## config.mk

```make
export PLATFORM = ihp-sg13g2
export DESIGN_NAME = display_scheduler
export DESIGN_NICKNAME = d
export VERILOG_FILES = /design/src/rtl/display_scheduler_pkg.sv /design/src/rtl/display_scheduler_rr_pick4.sv /design/src/rtl/display_scheduler.sv
export SDC_FILE = /design/constraint.sdc
export NUM_CORES = 1
export LEC_CHECK = 0
export BUFFER_PORTS_ARGS = -buffer_cell sg13g2_buf_2
export CAP_MARGIN = 10
export CORE_ASPECT_RATIO = 1.4
export CORE_MARGIN = 24
export CORE_UTILIZATION = 45
export CTS_CLUSTER_DIAMETER = 30
export DETAILED_ROUTE_END_ITERATION = 10
export PLACE_DENSITY_LB_ADDON = 0.08
export SLEW_MARGIN = 20
export SYNTH_ARGS = -nofsm -noshare
export SYNTH_HDL_FRONTEND = slang
export SYNTH_SLANG_ARGS = --single-unit
```

## constraint.sdc

```tcl
create_clock -name clk -period 3.02 [get_ports clk]
set_input_delay 0.151 -clock clk [delete_from_list [all_inputs] [get_ports clk]]
set_output_delay 0.151 -clock clk [all_outputs]
set_load 0.02 [all_outputs]
```

## src/rtl/display_scheduler_pkg.sv

```systemverilog
// display_scheduler_pkg: shared state encoding, sizes and helpers for the display scheduler
package display_scheduler_pkg;
  typedef enum logic [1:0] {IDLE = 2'd0, SHOW = 2'd1, GAP = 2'd2} state_t;
  localparam int NREQ = 4;
  localparam int CLK_DIV_100MHZ = 100000;
  function automatic logic [NREQ-1:0] onehot(input logic [1:0] i);
    return NREQ'(1) << i;
  endfunction
endpackage

```

## src/rtl/display_scheduler_rr_pick4.sv

```systemverilog
// rr_pick4: round-robin pick of the first set req bit after last, wrapping back to last
module rr_pick4 (
  input  logic [3:0] req,
  input  logic [1:0] last,
  output logic [1:0] pick,
  output logic       any
);
  logic [1:0] base;
  logic [7:0] dbl;
  logic [3:0] rot;
  always_comb begin
    base = last + 2'd1;
    dbl  = {req, req} >> base;
    rot  = dbl[3:0];
    pick = base + (rot[0] ? 2'd0 : rot[1] ? 2'd1 : rot[2] ? 2'd2 : 2'd3);
    any  = |req;
  end
endmodule

```

## src/rtl/display_scheduler.sv

```systemverilog
// display_scheduler: round-robin time-sharing of a 16-bit display word between four requesters
module display_scheduler
  import display_scheduler_pkg::*;
#(
  parameter int CLK_DIV    = CLK_DIV_100MHZ,
  parameter int HOLD_TICKS = 1000,
  parameter int GAP_TICKS  = 100
) (
  input  logic               clk,
  input  logic               rst,
  input  logic [NREQ-1:0]    req,
  input  logic [16*NREQ-1:0] data_in,
  output logic [NREQ-1:0]    ack,
  output logic [15:0]        disp_data,
  output logic               disp_blank,
  output logic [1:0]         owner,
  output logic               busy
);
  localparam int MAXT = HOLD_TICKS > GAP_TICKS ? HOLD_TICKS : GAP_TICKS;
  localparam int DW = MAXT > 1 ? $clog2(MAXT) : 1;
  localparam int PW = $clog2(CLK_DIV);
  state_t          state_q, state_d;
  logic [15:0]     disp_data_q, disp_data_d;
  logic [1:0]      owner_q, owner_d;
  logic [NREQ-1:0] ack_q, ack_d;
  logic [PW-1:0]   presc_q, presc_d;
  logic [DW-1:0]   dwell_q, dwell_d;
  logic [1:0]      pick;
  logic            any, tick, hold_end, gap_end;
  rr_pick4 u_pick (
    .req  (req),
    .last (owner_q),
    .pick (pick),
    .any  (any)
  );
  always_comb begin
    tick        = presc_q == PW'(CLK_DIV - 1);
    hold_end    = tick && dwell_q == DW'(HOLD_TICKS - 1);
    gap_end     = tick && dwell_q == DW'(GAP_TICKS - 1);
    state_d     = state_q;
    disp_data_d = disp_data_q;
    owner_d     = owner_q;
    ack_d       = '0;
    presc_d     = (state_q == IDLE || tick) ? '0 : presc_q + 1'b1;
    dwell_d     = state_q == IDLE ? '0 : tick ? dwell_q + 1'b1 : dwell_q;
    case (state_q)
      IDLE: state_d = any ? SHOW : IDLE;
      SHOW: begin
        if (req[owner_q]) begin
          disp_data_d = data_in[{owner_q, 4'd0} +: 16];
          ack_d       = onehot(owner_q);
        end
        if (hold_end) begin
          dwell_d = '0;
          state_d = |(req & ~onehot(owner_q)) ? GAP : SHOW;
        end
      end
      GAP: if (gap_end) begin
        dwell_d = '0;
        state_d = any ? SHOW : IDLE;
      end
      default: state_d = IDLE;
    endcase
    if (state_d == SHOW && state_q != SHOW) begin
      owner_d     = pick;
      disp_data_d = data_in[{pick, 4'd0} +: 16];
      ack_d       = onehot(pick);
      presc_d     = '0;
      dwell_d     = '0;
    end
  end
  always_ff @(posedge clk) begin
    if (rst) begin
      state_q     <= IDLE;
      disp_data_q <= '0;
      owner_q     <= 2'd3;
      ack_q       <= '0;
      presc_q     <= '0;
      dwell_q     <= '0;
    end else begin
      state_q     <= state_d;
      disp_data_q <= disp_data_d;
      owner_q     <= owner_d;
      ack_q       <= ack_d;
      presc_q     <= presc_d;
      dwell_q     <= dwell_d;
    end
  end
  assign ack        = ack_q;
  assign disp_data  = disp_data_q;
  assign disp_blank = state_q != SHOW;
  assign owner      = owner_q;
  assign busy       = state_q != IDLE;
endmodule

```

==> impl_metrics.xml, run 1 <==
<?xml version="1.0" encoding="UTF-8"?>
<metrics>
  <group name="synth">
    <metric name="synth_area_per_cell" unit="um2">15.5</metric>
    <metric name="ys_seq_area_frac" unit="">0.368</metric>
    <metric name="yosys_warnings" unit="">1</metric>
    <metric name="cell_area_after_technology_mapping" unit="mm2">0.00679</metric>
    <metric name="postSynthRegisterBits" unit="">51</metric>
    <metric name="syn_inst" unit="">437</metric>
    <metric name="most_frequently_used_flop_master_after_synthesis" unit="">dfrbpq_1</metric>
    <metric name="synthDistinctLibCells" unit="">33</metric>
  </group>
  <group name="critical_path">
    <metric name="timing.critical_path.fanout_max" unit="">8</metric>
    <metric name="ordered_cell_list_for_the_critical_path" unit="">nor4_2, nand4_1, or4_1, a221oi_1, buf_1, nand3_1, nor2b_1</metric>
    <metric name="startpoint" unit="">presc_q[12]</metric>
    <metric name="worstRegToRegCells" unit="">7</metric>
    <metric name="crit_path_end_kind" unit="">register</metric>
    <metric name="cp-start-kind" unit="">register</metric>
    <metric name="cp_max_stage_delay" unit="ns">0.52</metric>
    <metric name="r2r_start" unit="">presc_q[12]</metric>
    <metric name="criticalPathCategory" unit="">reg2reg</metric>
    <metric name="crit_slowest_cell" unit="">a221oi_1</metric>
    <metric name="worst_ep_required" unit="ns">3.08</metric>
    <metric name="worst-r2r-setup-slack" unit="ns">0.94</metric>
    <metric name="rr_endpoint" unit="">disp_data[8]</metric>
    <metric name="critical_path_arrival" unit="ns">2.14</metric>
  </group>
  <group name="floorplan">
    <metric name="die_x" unit="um">152</metric>
    <metric name="core_area" unit="mm2">0.0145</metric>
    <metric name="floorplan.rows" unit="">37</metric>
    <metric name="initial_utilization" unit="">0.469</metric>
    <metric name="die_height" unit="um">193</metric>
    <metric name="io-pin-count" unit="">94</metric>
    <metric name="area_of_the_die" unit="mm2">0.0294</metric>
    <metric name="tap_cells" unit="">0</metric>
  </group>
  <group name="sta">
    <metric name="slew_headroom" unit="">0.768</metric>
    <metric name="drv_fanout" unit="">0</metric>
    <metric name="drv_slew" unit="">0</metric>
    <metric name="post_route_fraction_of_the_period_consumed_by_the_critical_path" unit="">0.690</metric>
    <metric name="timing.hold.ws" unit="ns">0.242</metric>
    <metric name="timing.final.crit_period" unit="ns">2.08</metric>
    <metric name="setup_violations" unit="">0</metric>
    <metric name="max_clock_freq" unit="MHz">480</metric>
    <metric name="finalClockSkew" unit="ns">0.00255</metric>
    <metric name="rsz_0062_raised_after_global_routing" unit="">false</metric>
    <metric name="timing_worst_slew_pin_value" unit="ns">0.582</metric>
    <metric name="timing_hold_violations_final" unit="">0</metric>
    <metric name="timing.setup.tns" unit="ns">0</metric>
  </group>
  <group name="grt">
    <metric name="grt_max_degree" unit="">9</metric>
    <metric name="track_usage" unit="">0.0750</metric>
    <metric name="antenna_found_initial" unit="">0</metric>
    <metric name="first_pass_grt_wire_length" unit="um">25000</metric>
    <metric name="first_global_vias" unit="">3688</metric>
    <metric name="overflow" unit="">0</metric>
  </group>
  <group name="min_path">
    <metric name="hold_path_class" unit="">in2reg</metric>
    <metric name="hold_path_end" unit="">disp_data[14]</metric>
    <metric name="timing.hold.worst_path_depth" unit="">4</metric>
    <metric name="min_from" unit="">rst</metric>
  </group>
  <group name="final_layout">
    <metric name="n_antenna_cell" unit="">0</metric>
    <metric name="syn_to_final_growth" unit="%">20.1</metric>
    <metric name="filler_cell_count" unit="">842</metric>
    <metric name="drive_gt1_frac" unit="">0.177</metric>
    <metric name="multi_input_comb_area" unit="mm2">0.00378</metric>
    <metric name="regArea" unit="mm2">0.00250</metric>
    <metric name="layout_commonest_cell" unit="">buf_2</metric>
    <metric name="final_util" unit="">0.563</metric>
    <metric name="layout.nets" unit="">661</metric>
    <metric name="most-common-layout-cells" unit="">93 x buf_2, 61 x nor2_1, 51 x dfrbpq_1, 51 x tiehi, 40 x buf_1</metric>
  </group>
  <group name="clock_network">
    <metric name="tritoncts.num_buffers" unit="">9</metric>
    <metric name="ctsHtreeMaxLevel" unit="">3</metric>
    <metric name="clock_tree.root_cell" unit="">buf_8</metric>
    <metric name="clock_latency" unit="ns">0.17</metric>
    <metric name="clock_tree_from_tritoncts" unit="">built</metric>
    <metric name="postCtsResizedCells" unit="">0</metric>
    <metric name="cts.reportedPaths.clkPinSlew" unit="ns">0.03</metric>
    <metric name="cts.sink_count" unit="">51</metric>
    <metric name="post_cts_setup_bufs" unit="">0</metric>
    <metric name="holdBufCountCts" unit="">0</metric>
    <metric name="clockBufferDepth" unit="">2</metric>
  </group>
  <group name="placement">
    <metric name="gp_routability_congestion" unit="">0.551</metric>
    <metric name="dpl.hpwl" unit="um">13500</metric>
    <metric name="placement.io_buffers" unit="">93</metric>
  </group>
  <group name="drt">
    <metric name="dr.first_iter.drc_count" unit="">212</metric>
    <metric name="wirelength_metal2" unit="um">8850</metric>
    <metric name="vias" unit="">3601</metric>
    <metric name="top_signal_layer_used" unit="">Metal5</metric>
    <metric name="routedWlPerCell" unit="um">26.9</metric>
    <metric name="drtAntennaViolNets" unit="">0</metric>
    <metric name="route.metal4.wl" unit="um">682</metric>
    <metric name="dr_wl_metal3" unit="um">6420</metric>
    <metric name="routed_wirelength" unit="um">16000</metric>
    <metric name="route.detailed.vias_per_inst" unit="">6.06</metric>
    <metric name="detailedRoute.firstPassIterationCount" unit="">4</metric>
    <metric name="drc_violations" unit="">0</metric>
  </group>
  <group name="status">
    <metric name="outcome" unit="">completed</metric>
  </group>
  <group name="power">
    <metric name="total_leakage_power" unit="nW">427</metric>
    <metric name="power.ir.vdd_worst" unit="mV">2.24</metric>
    <metric name="pwr_density_cell" unit="mW/mm2">219</metric>
  </group>
  <group name="run">
    <metric name="cap_violations" unit="">0</metric>
  </group>
</metrics>
## area by class of cell
| class | instances | area share |
|---|---|---|
| Clock buffer | 9 | 0.0260 |
| Clock inverter | 5 | 0.00333 |
| Inverter | 25 | 0.0167 |
| Multi-Input combinational cell | 320 | 0.464 |
| Sequential cell | 51 | 0.306 |
| Tie cell | 51 | 0.0454 |
| Timing Repair Buffer | 133 | 0.139 |
## critical path, delay by kind of cell (launching register included)
| kind | cells | cell delay (ns) |
|---|---|---|
| buffers and inverters | 1 | 0.27 |
| DFF | 1 | 0.22 |
| AOI/OAI and AO/OA | 1 | 0.52 |
| and+or+nand+nor | 5 | 0.96 |
## worst max path at each step
stage | slack (ns) | to | depth (start not counted)
floorplan | 1.57 | disp_data[10] | 9
global route | 0.74 | disp_data[2] | 7
detailed placement | 0.93 | disp_data[4] | 7
finish | 0.94 | disp_data[8] | 7
CTS | 0.92 | disp_data[4] | 7
global placement | 1.0 | disp_data[15] | 7
## Yosys cell counts, drive strengths merged, types with 8 or more instances
master	instances	area share
a221oi	17	0.036
a22oi	24	0.038
and2	11	0.015
buf	40	0.054
dfrbpq	51	0.37
inv	25	0.020
mux2	15	0.040
mux4	17	0.095
nand2	17	0.019
nand3	27	0.036
nand4	8	0.013
nor2	61	0.065
nor2b	19	0.025
nor3	18	0.024
o21ai	23	0.031
xnor2	12	0.026
xor2	14	0.030
## metrics by stage
stage | worst slack (ns) | cell area (um2) | cells | power (mW)
2_1_floorplan | 1.57 | 7160 | 487 | 1.28
3_3_place_gp | 0.996 | 7920 | 580 | 1.40
4_1_cts | 0.924 | 8160 | 594 | 1.80
5_1_grt | 0.741 | 8160 | 594 | 1.87
6_report | 0.937 | 8160 | 594 | 1.79
3_5_place_dp | 0.933 | 7920 | 580 | 1.40
## routing by layer
| metal | global-route usage | up-vias |
|---|---|---|
| Metal1 | - | 1876 |
| Metal2 | 0.203 | 1624 |
| Metal3 | 0.107 | 98 |
| Metal4 | 0.00378 | 3 |
| Metal5 | 0 | - |
## cells by family after synthesis
group,share of synthesized area
multiplexers,0.135
AND/OR/NAND/NOR,0.238
other,0.00107
flip-flops,0.368
XOR/XNOR,0.0555
AO/OA/AOI/OAI,0.128
buffers and inverters,0.0745
## report_power, final
group	total [mW]	switching [mW]	internal, mW
clock	0.396	0.171	0.224
combinational	0.408	0.207	0.201
sequential	0.982	0.0187	0.963
## sequential cells by signal, indices dropped and copies added (netlist names)
| name | flops |
|---|---|
| presc_q | 17 |
| disp_data | 16 |
| dwell_q | 10 |
| ack | 4 |
| owner | 2 |
| state_q | 2 |
No activity file was read; power rests on OpenSTA's default activity.
==> run 2: changes to the inputs <==
==> constraint.sdc (replaced) <==
create_clock -name clk -period 1.81 [get_ports clk]
set_input_delay 0.0905 -clock clk [delete_from_list [all_inputs] [get_ports clk]]
set_output_delay 0.0905 -clock clk [all_outputs]
set_load 0.02 [all_outputs]
==> run 2 against run 1 <==
Wire length up 0.39%. Via count decreased by 0.89%. Non-clock buffer count is 6 higher. Worst setup slack got worse by 0.76 ns. Die area unchanged. Count of clock-buffer cells in the layout did not move. Largest cell class unchanged.
==> impl_metrics.xml, run 2 (synthesized netlist as in run 1, its figures left out) <==
<?xml version="1.0" encoding="UTF-8"?>
<metrics>
  <group name="status">
    <metric name="outcome" unit="">completed</metric>
  </group>
  <group name="grt">
    <metric name="first_pass_grt_wire_length" unit="um">25100</metric>
    <metric name="grt_max_degree" unit="">9</metric>
    <metric name="antenna_found_initial" unit="">0</metric>
    <metric name="overflow" unit="">0</metric>
    <metric name="track_usage" unit="">0.0756</metric>
    <metric name="first_global_vias" unit="">3708</metric>
  </group>
  <group name="floorplan">
    <metric name="tap_cells" unit="">0</metric>
    <metric name="area_of_the_die" unit="mm2">0.0294</metric>
    <metric name="floorplan.rows" unit="">37</metric>
    <metric name="io-pin-count" unit="">94</metric>
    <metric name="core_area" unit="mm2">0.0145</metric>
    <metric name="initial_utilization" unit="">0.469</metric>
    <metric name="die_x" unit="um">152</metric>
    <metric name="die_height" unit="um">193</metric>
  </group>
  <group name="clock_network">
    <metric name="cts.reportedPaths.clkPinSlew" unit="ns">0.03</metric>
    <metric name="cts.sink_count" unit="">51</metric>
    <metric name="clock_tree.root_cell" unit="">buf_8</metric>
    <metric name="clockBufferDepth" unit="">2</metric>
    <metric name="tritoncts.num_buffers" unit="">9</metric>
    <metric name="clock_latency" unit="ns">0.18</metric>
    <metric name="ctsHtreeMaxLevel" unit="">3</metric>
    <metric name="clock_tree_from_tritoncts" unit="">built</metric>
  </group>
  <group name="drt">
    <metric name="detailedRoute.firstPassIterationCount" unit="">4</metric>
    <metric name="dr.first_iter.drc_count" unit="">268</metric>
    <metric name="routedWlPerCell" unit="um">26.7</metric>
    <metric name="routed_wirelength" unit="um">16000</metric>
    <metric name="drc_violations" unit="">0</metric>
    <metric name="route.detailed.vias_per_inst" unit="">5.95</metric>
    <metric name="drtAntennaViolNets" unit="">0</metric>
    <metric name="vias" unit="">3569</metric>
  </group>
  <group name="power">
    <metric name="total_leakage_power" unit="nW">424</metric>
    <metric name="report.power.total" unit="mW">3.00</metric>
    <metric name="power.ir.vdd_worst" unit="mV">3.96</metric>
    <metric name="pwr_density_cell" unit="mW/mm2">364</metric>
  </group>
  <group name="critical_path">
    <metric name="worst-r2r-setup-slack" unit="ns">0.18</metric>
    <metric name="timing.critical_path.fanout_max" unit="">8</metric>
    <metric name="r2r_start" unit="">presc_q[0]</metric>
    <metric name="critPathCapture" unit="">disp_data[3]</metric>
    <metric name="critical_path_arrival" unit="ns">1.70</metric>
    <metric name="rr_endpoint" unit="">disp_data[3]</metric>
    <metric name="worst_ep_required" unit="ns">1.88</metric>
    <metric name="cp-start-kind" unit="">register</metric>
    <metric name="startpoint" unit="">presc_q[0]</metric>
    <metric name="crit_path_end_kind" unit="">register</metric>
    <metric name="criticalPathCategory" unit="">reg2reg</metric>
    <metric name="worstRegToRegCells" unit="">8</metric>
  </group>
  <group name="sta">
    <metric name="timing.final.crit_period" unit="ns">1.63</metric>
    <metric name="rsz_0062_raised_after_global_routing" unit="">false</metric>
    <metric name="timing.hold.ws" unit="ns">0.179</metric>
    <metric name="timing.setup.tns" unit="ns">0</metric>
    <metric name="finalClockSkew" unit="ns">0.00538</metric>
    <metric name="timing_hold_violations_final" unit="">0</metric>
    <metric name="setup_violations" unit="">0</metric>
    <metric name="post_route_fraction_of_the_period_consumed_by_the_critical_path" unit="">0.900</metric>
    <metric name="final_critical_path_setup_slack" unit="ns">0.181</metric>
    <metric name="timing_worst_slew_pin_value" unit="ns">0.382</metric>
    <metric name="drv_slew" unit="">0</metric>
    <metric name="drv_fanout" unit="">0</metric>
    <metric name="max_clock_freq" unit="MHz">614</metric>
    <metric name="slew_headroom" unit="">0.848</metric>
  </group>
  <group name="final_layout">
    <metric name="n_antenna_cell" unit="">0</metric>
    <metric name="syn_to_final_growth" unit="%">21.0</metric>
    <metric name="most-common-layout-cells" unit="">99 x buf_2, 61 x nor2_1, 51 x dfrbpq_1, 51 x tiehi, 39 x buf_1</metric>
    <metric name="registers.top_by_ff_count" unit="">presc_q</metric>
    <metric name="finalNonFillerCells" unit="">600</metric>
    <metric name="post-route-cell-area" unit="mm2">0.00822</metric>
    <metric name="final_util" unit="">0.567</metric>
    <metric name="layout.nets" unit="">667</metric>
    <metric name="layout_commonest_cell" unit="">buf_2</metric>
    <metric name="flip_flop_count_of_the_largest_register_after_layout" unit="">17</metric>
    <metric name="drive_gt1_frac" unit="">0.187</metric>
  </group>
  <group name="placement">
    <metric name="dpl.hpwl" unit="um">13400</metric>
    <metric name="gp_routability_congestion" unit="">0.552</metric>
    <metric name="post_place_cells" unit="">586</metric>
    <metric name="placement.io_buffers" unit="">93</metric>
    <metric name="post_dp_cell_area" unit="mm2">0.00797</metric>
    <metric name="placement.setup.worst_slack" unit="ns">0.122</metric>
  </group>
  <group name="min_path">
    <metric name="hold_path_class" unit="">in2reg</metric>
  </group>
  <group name="run">
    <metric name="cap_violations" unit="">0</metric>
  </group>
</metrics>
run 2: how the worst min path moves through the flow:
| stage | endpoint | slack (ns) | cells past startpoint | start |
|---|---|---|---|---|
| floorplan | presc_q[0] | 0.28 | 1 | presc_q[0] |
| global placement | presc_q[0] | 0.29 | 1 | presc_q[0] |
| detailed placement | dwell_q[1] | 0.31 | 2 | dwell_q[1] |
| CTS | ack[2] | 0.17 | 3 | req[2] |
| global route | ack[2] | 0.18 | 3 | req[2] |
| finish | ack[2] | 0.18 | 3 | req[2] |
run 2: critical path, cell delays in order, from the launching register on:
cell,delay (ns)
dfrbpq_1,0.23
and4_1,0.26
nand2_2,0.13
or4_1,0.26
a221oi_1,0.17
buf_4,0.16
buf_2,0.13
nand3_1,0.09
nor2b_1,0.09
run 2: final cells by class:
type                    count  area, um2
fillers                   853       6280
multi-input cells         320       3780
tie cells                  51        370
clock buffers               9        212
clock inverters             5       27.2
inverters                  25        136
repair buffers            139       1200
flip-flops and latches     51       2500
run 2: metal layers:
layer	vias up	global-route usage	wire, um
Metal1	1885	-	-
Metal2	1565	0.204	8680
Metal3	119	0.107	6490
Metal5	-	0	0
Metal4	0	0.00567	865
run 2: power breakdown:
part	internal (mW)	total (mW)	switching, mW
registers	1.61	1.64	0.0305
clock network	0.375	0.666	0.291
logic	0.342	0.693	0.350
total	2.32	3.00	0.672
run 2: repair_timing:
action / in CTS / in global routing
setup buffers: 0 / 0
resized for setup: 0 / 3
hold buffers: 0 / 0
endpoints found under the hold margin: 0 / 0
setup endpoints to repair: 0 / 13
==> run 3: changes to the inputs <==
--- a/config.mk
+++ b/config.mk
@@ -5,13 +5,14 @@
 export SDC_FILE = /design/constraint.sdc
 export NUM_CORES = 1
 export LEC_CHECK = 0
-export BUFFER_PORTS_ARGS = -buffer_cell sg13g2_buf_2
+export ABC_AREA = 0
 export CAP_MARGIN = 10
 export CORE_ASPECT_RATIO = 1.4
 export CORE_MARGIN = 24
 export CORE_UTILIZATION = 45
 export CTS_CLUSTER_DIAMETER = 30
 export DETAILED_ROUTE_END_ITERATION = 10
+export DONT_BUFFER_PORTS = 1
 export PLACE_DENSITY_LB_ADDON = 0.08
 export SLEW_MARGIN = 20
 export SYNTH_ARGS = -nofsm -noshare
==> constraint.sdc (replaced) <==
create_clock -name clk -period 1.81 [get_ports clk]
set_input_delay 0.0905 -clock clk [delete_from_list [all_inputs] [get_ports clk]]
set_output_delay 0.0905 -clock clk [all_outputs]
set_load 0.05 [all_outputs]
==> run 3 against run 2 <==
Die area did not move. Via count fell by 8.9%. First-iteration DRC count fell by 18%. Register-to-register slack barely moved. Final cell count fell by 16%. Worst setup slack got worse by 0.0060 ns. Combinational power fell by 20%. Fmax fell by 0.36%. Critical path type unchanged. Highest routed layer unchanged.
==> impl_metrics.xml, run 3 (synthesized netlist as in run 1, its figures left out) <==
<?xml version="1.0" encoding="UTF-8"?>
<metrics>
  <group name="clock_network">
    <metric name="clockBufferDepth" unit="">2</metric>
    <metric name="clock_tree.root_cell" unit="">buf_8</metric>
    <metric name="clock_tree_from_tritoncts" unit="">built</metric>
    <metric name="cts.reportedPaths.clkPinSlew" unit="ns">0.04</metric>
    <metric name="post_cts_setup_bufs" unit="">0</metric>
    <metric name="ctsHtreeMaxLevel" unit="">3</metric>
    <metric name="clock_latency" unit="ns">0.18</metric>
    <metric name="cts.sink_count" unit="">51</metric>
    <metric name="tritoncts.num_buffers" unit="">9</metric>
  </group>
  <group name="grt">
    <metric name="track_usage" unit="">0.0730</metric>
    <metric name="overflow" unit="">0</metric>
    <metric name="grt_max_degree" unit="">25</metric>
    <metric name="first_pass_grt_wire_length" unit="um">23900</metric>
    <metric name="antenna_found_initial" unit="">0</metric>
    <metric name="first_global_vias" unit="">3340</metric>
  </group>
  <group name="placement">
    <metric name="post_place_cells" unit="">491</metric>
    <metric name="gp_routability_congestion" unit="">0.577</metric>
    <metric name="dpl.hpwl" unit="um">12800</metric>
    <metric name="placement.io_buffers" unit="">0</metric>
  </group>
  <group name="final_layout">
    <metric name="layout.nets" unit="">573</metric>
    <metric name="syn_to_final_growth" unit="%">8.54</metric>
    <metric name="drive_gt1_frac" unit="">0.0375</metric>
    <metric name="filler_cell_count" unit="">867</metric>
    <metric name="multi_input_comb_area" unit="mm2">0.00378</metric>
    <metric name="final_util" unit="">0.509</metric>
    <metric name="layout_commonest_cell" unit="">nor2_1</metric>
    <metric name="registers.top_by_ff_count" unit="">presc_q</metric>
    <metric name="n_antenna_cell" unit="">0</metric>
    <metric name="flip_flop_count_of_the_largest_register_after_layout" unit="">17</metric>
    <metric name="regArea" unit="mm2">0.00250</metric>
    <metric name="most-common-layout-cells" unit="">61 x nor2_1, 51 x dfrbpq_1, 51 x tiehi</metric>
    <metric name="finalNonFillerCells" unit="">506</metric>
  </group>
  <group name="status">
    <metric name="outcome" unit="">completed</metric>
  </group>
  <group name="critical_path">
    <metric name="timing.critical_path.fanout_max" unit="">8</metric>
    <metric name="worst_ep_required" unit="ns">1.87</metric>
    <metric name="crit_slowest_cell" unit="">or4_1</metric>
    <metric name="critical_path.most_common_cell" unit="">buf_2</metric>
    <metric name="path_buf_inv" unit="">2</metric>
    <metric name="ordered_cell_list_for_the_critical_path" unit="">nor4_2, nand4_1, or4_1, a221oi_1, buf_2, buf_2, nand3_1, nor2b_1</metric>
    <metric name="critical_path_arrival" unit="ns">1.69</metric>
    <metric name="crit_family" unit="">simple AND/OR/NAND/NOR gates</metric>
    <metric name="criticalPathCategory" unit="">reg2reg</metric>
    <metric name="worst-r2r-setup-slack" unit="ns">0.17</metric>
    <metric name="cp-start-kind" unit="">register</metric>
    <metric name="crit_path_end_kind" unit="">register</metric>
    <metric name="cp_max_stage_delay" unit="ns">0.27</metric>
  </group>
  <group name="drt">
    <metric name="detailedRoute.firstPassIterationCount" unit="">4</metric>
    <metric name="dr.first_iter.drc_count" unit="">219</metric>
    <metric name="route.detailed.vias_per_inst" unit="">6.42</metric>
    <metric name="routed_wirelength" unit="um">15600</metric>
    <metric name="vias" unit="">3250</metric>
    <metric name="drtAntennaViolNets" unit="">0</metric>
    <metric name="routedWlPerCell" unit="um">30.9</metric>
    <metric name="drc_violations" unit="">0</metric>
  </group>
  <group name="floorplan">
    <metric name="tap_cells" unit="">0</metric>
    <metric name="area_of_the_die" unit="mm2">0.0294</metric>
    <metric name="core_area" unit="mm2">0.0145</metric>
    <metric name="initial_utilization" unit="">0.469</metric>
    <metric name="io-pin-count" unit="">94</metric>
    <metric name="floorplan.rows" unit="">37</metric>
    <metric name="die_x" unit="um">152</metric>
    <metric name="die_height" unit="um">193</metric>
  </group>
  <group name="power">
    <metric name="total_leakage_power" unit="nW">469</metric>
    <metric name="pwr_density_cell" unit="mW/mm2">400</metric>
    <metric name="power.ir.vdd_worst" unit="mV">2.95</metric>
  </group>
  <group name="sta">
    <metric name="max_clock_freq" unit="MHz">612</metric>
    <metric name="drv_slew" unit="">0</metric>
    <metric name="post_route_fraction_of_the_period_consumed_by_the_critical_path" unit="">0.903</metric>
    <metric name="timing.setup.tns" unit="ns">0</metric>
    <metric name="slew_headroom" unit="">0.859</metric>
    <metric name="rsz_0062_raised_after_global_routing" unit="">false</metric>
    <metric name="timing.final.crit_period" unit="ns">1.64</metric>
    <metric name="finalClockSkew" unit="ns">0.00721</metric>
    <metric name="drv_fanout" unit="">0</metric>
    <metric name="setup_violations" unit="">0</metric>
    <metric name="timing_hold_violations_final" unit="">0</metric>
    <metric name="timing_worst_slew_pin_value" unit="ns">0.355</metric>
  </group>
  <group name="run">
    <metric name="cap_violations" unit="">0</metric>
  </group>
  <group name="min_path">
    <metric name="hold_path_class" unit="">in2reg</metric>
  </group>
</metrics>
-- run 3: cell types whose count changed in the layout (fill, tap and decap cells not counted) --
cell,previous run,this run
buf_1,39,37
buf_4,1,0
buf_2,99,7
dlygate4sd3_1,0,1
-- run 3: through the flow --
stage          setup WS (ns)  power, mW  hold slack [ns]  cell area, um2
6_report               0.175       2.95           0.0674            7380
4_1_cts                0.101       2.99           0.0664            7370
3_3_place_gp           0.132       2.30            0.151            7110
3_5_place_dp           0.113       2.31            0.153            7110
2_1_floorplan          0.303       2.20            0.281            7160
5_1_grt               0.0135       3.07           0.0677            7380
-- run 3: path summary, 6_finish.rpt --
path,end,startpoint,depth (start not counted)
worst max-delay path,disp_data[3],presc_q[12],8
worst min-delay path,ack[2],req[2],2
worst max register to register,disp_data[3],presc_q[12],8
worst min register to register,dwell_q[1],dwell_q[1],2
-- run 3: layout make-up --
cell class | count | share of cell area
Inverter | 25 | 0.0185
Tie cell | 51 | 0.0502
Timing Repair Buffer | 45 | 0.0472
Multi-Input combinational cell | 320 | 0.513
Sequential cell | 51 | 0.339
Clock buffer | 9 | 0.0288
Clock inverter | 5 | 0.00369
-- run 3: report_power, final --
part           total (mW)  internal [mW]  switching [mW]
clock               0.661          0.374           0.286
sequential           1.74           1.61           0.132
combinational       0.553          0.273           0.280
total                2.95           2.25           0.698
-- run 3: routing by layer --
metal	share of wire	vias to the layer above	GRT usage	routed length [um]
Metal1	-	1705	-	-
Metal2	0.55	1456	0.202	8660
Metal3	0.41	89	0.103	6380
Metal4	0.038	0	0	602
Metal5	0	-	0	0
-- run 3: what timing repair did --
item                                    CTS  global route
endpoints found under the hold margin     8             0
endpoints found under the setup margin    0             6
hold buffers                              1             0
resized for setup                         0             3
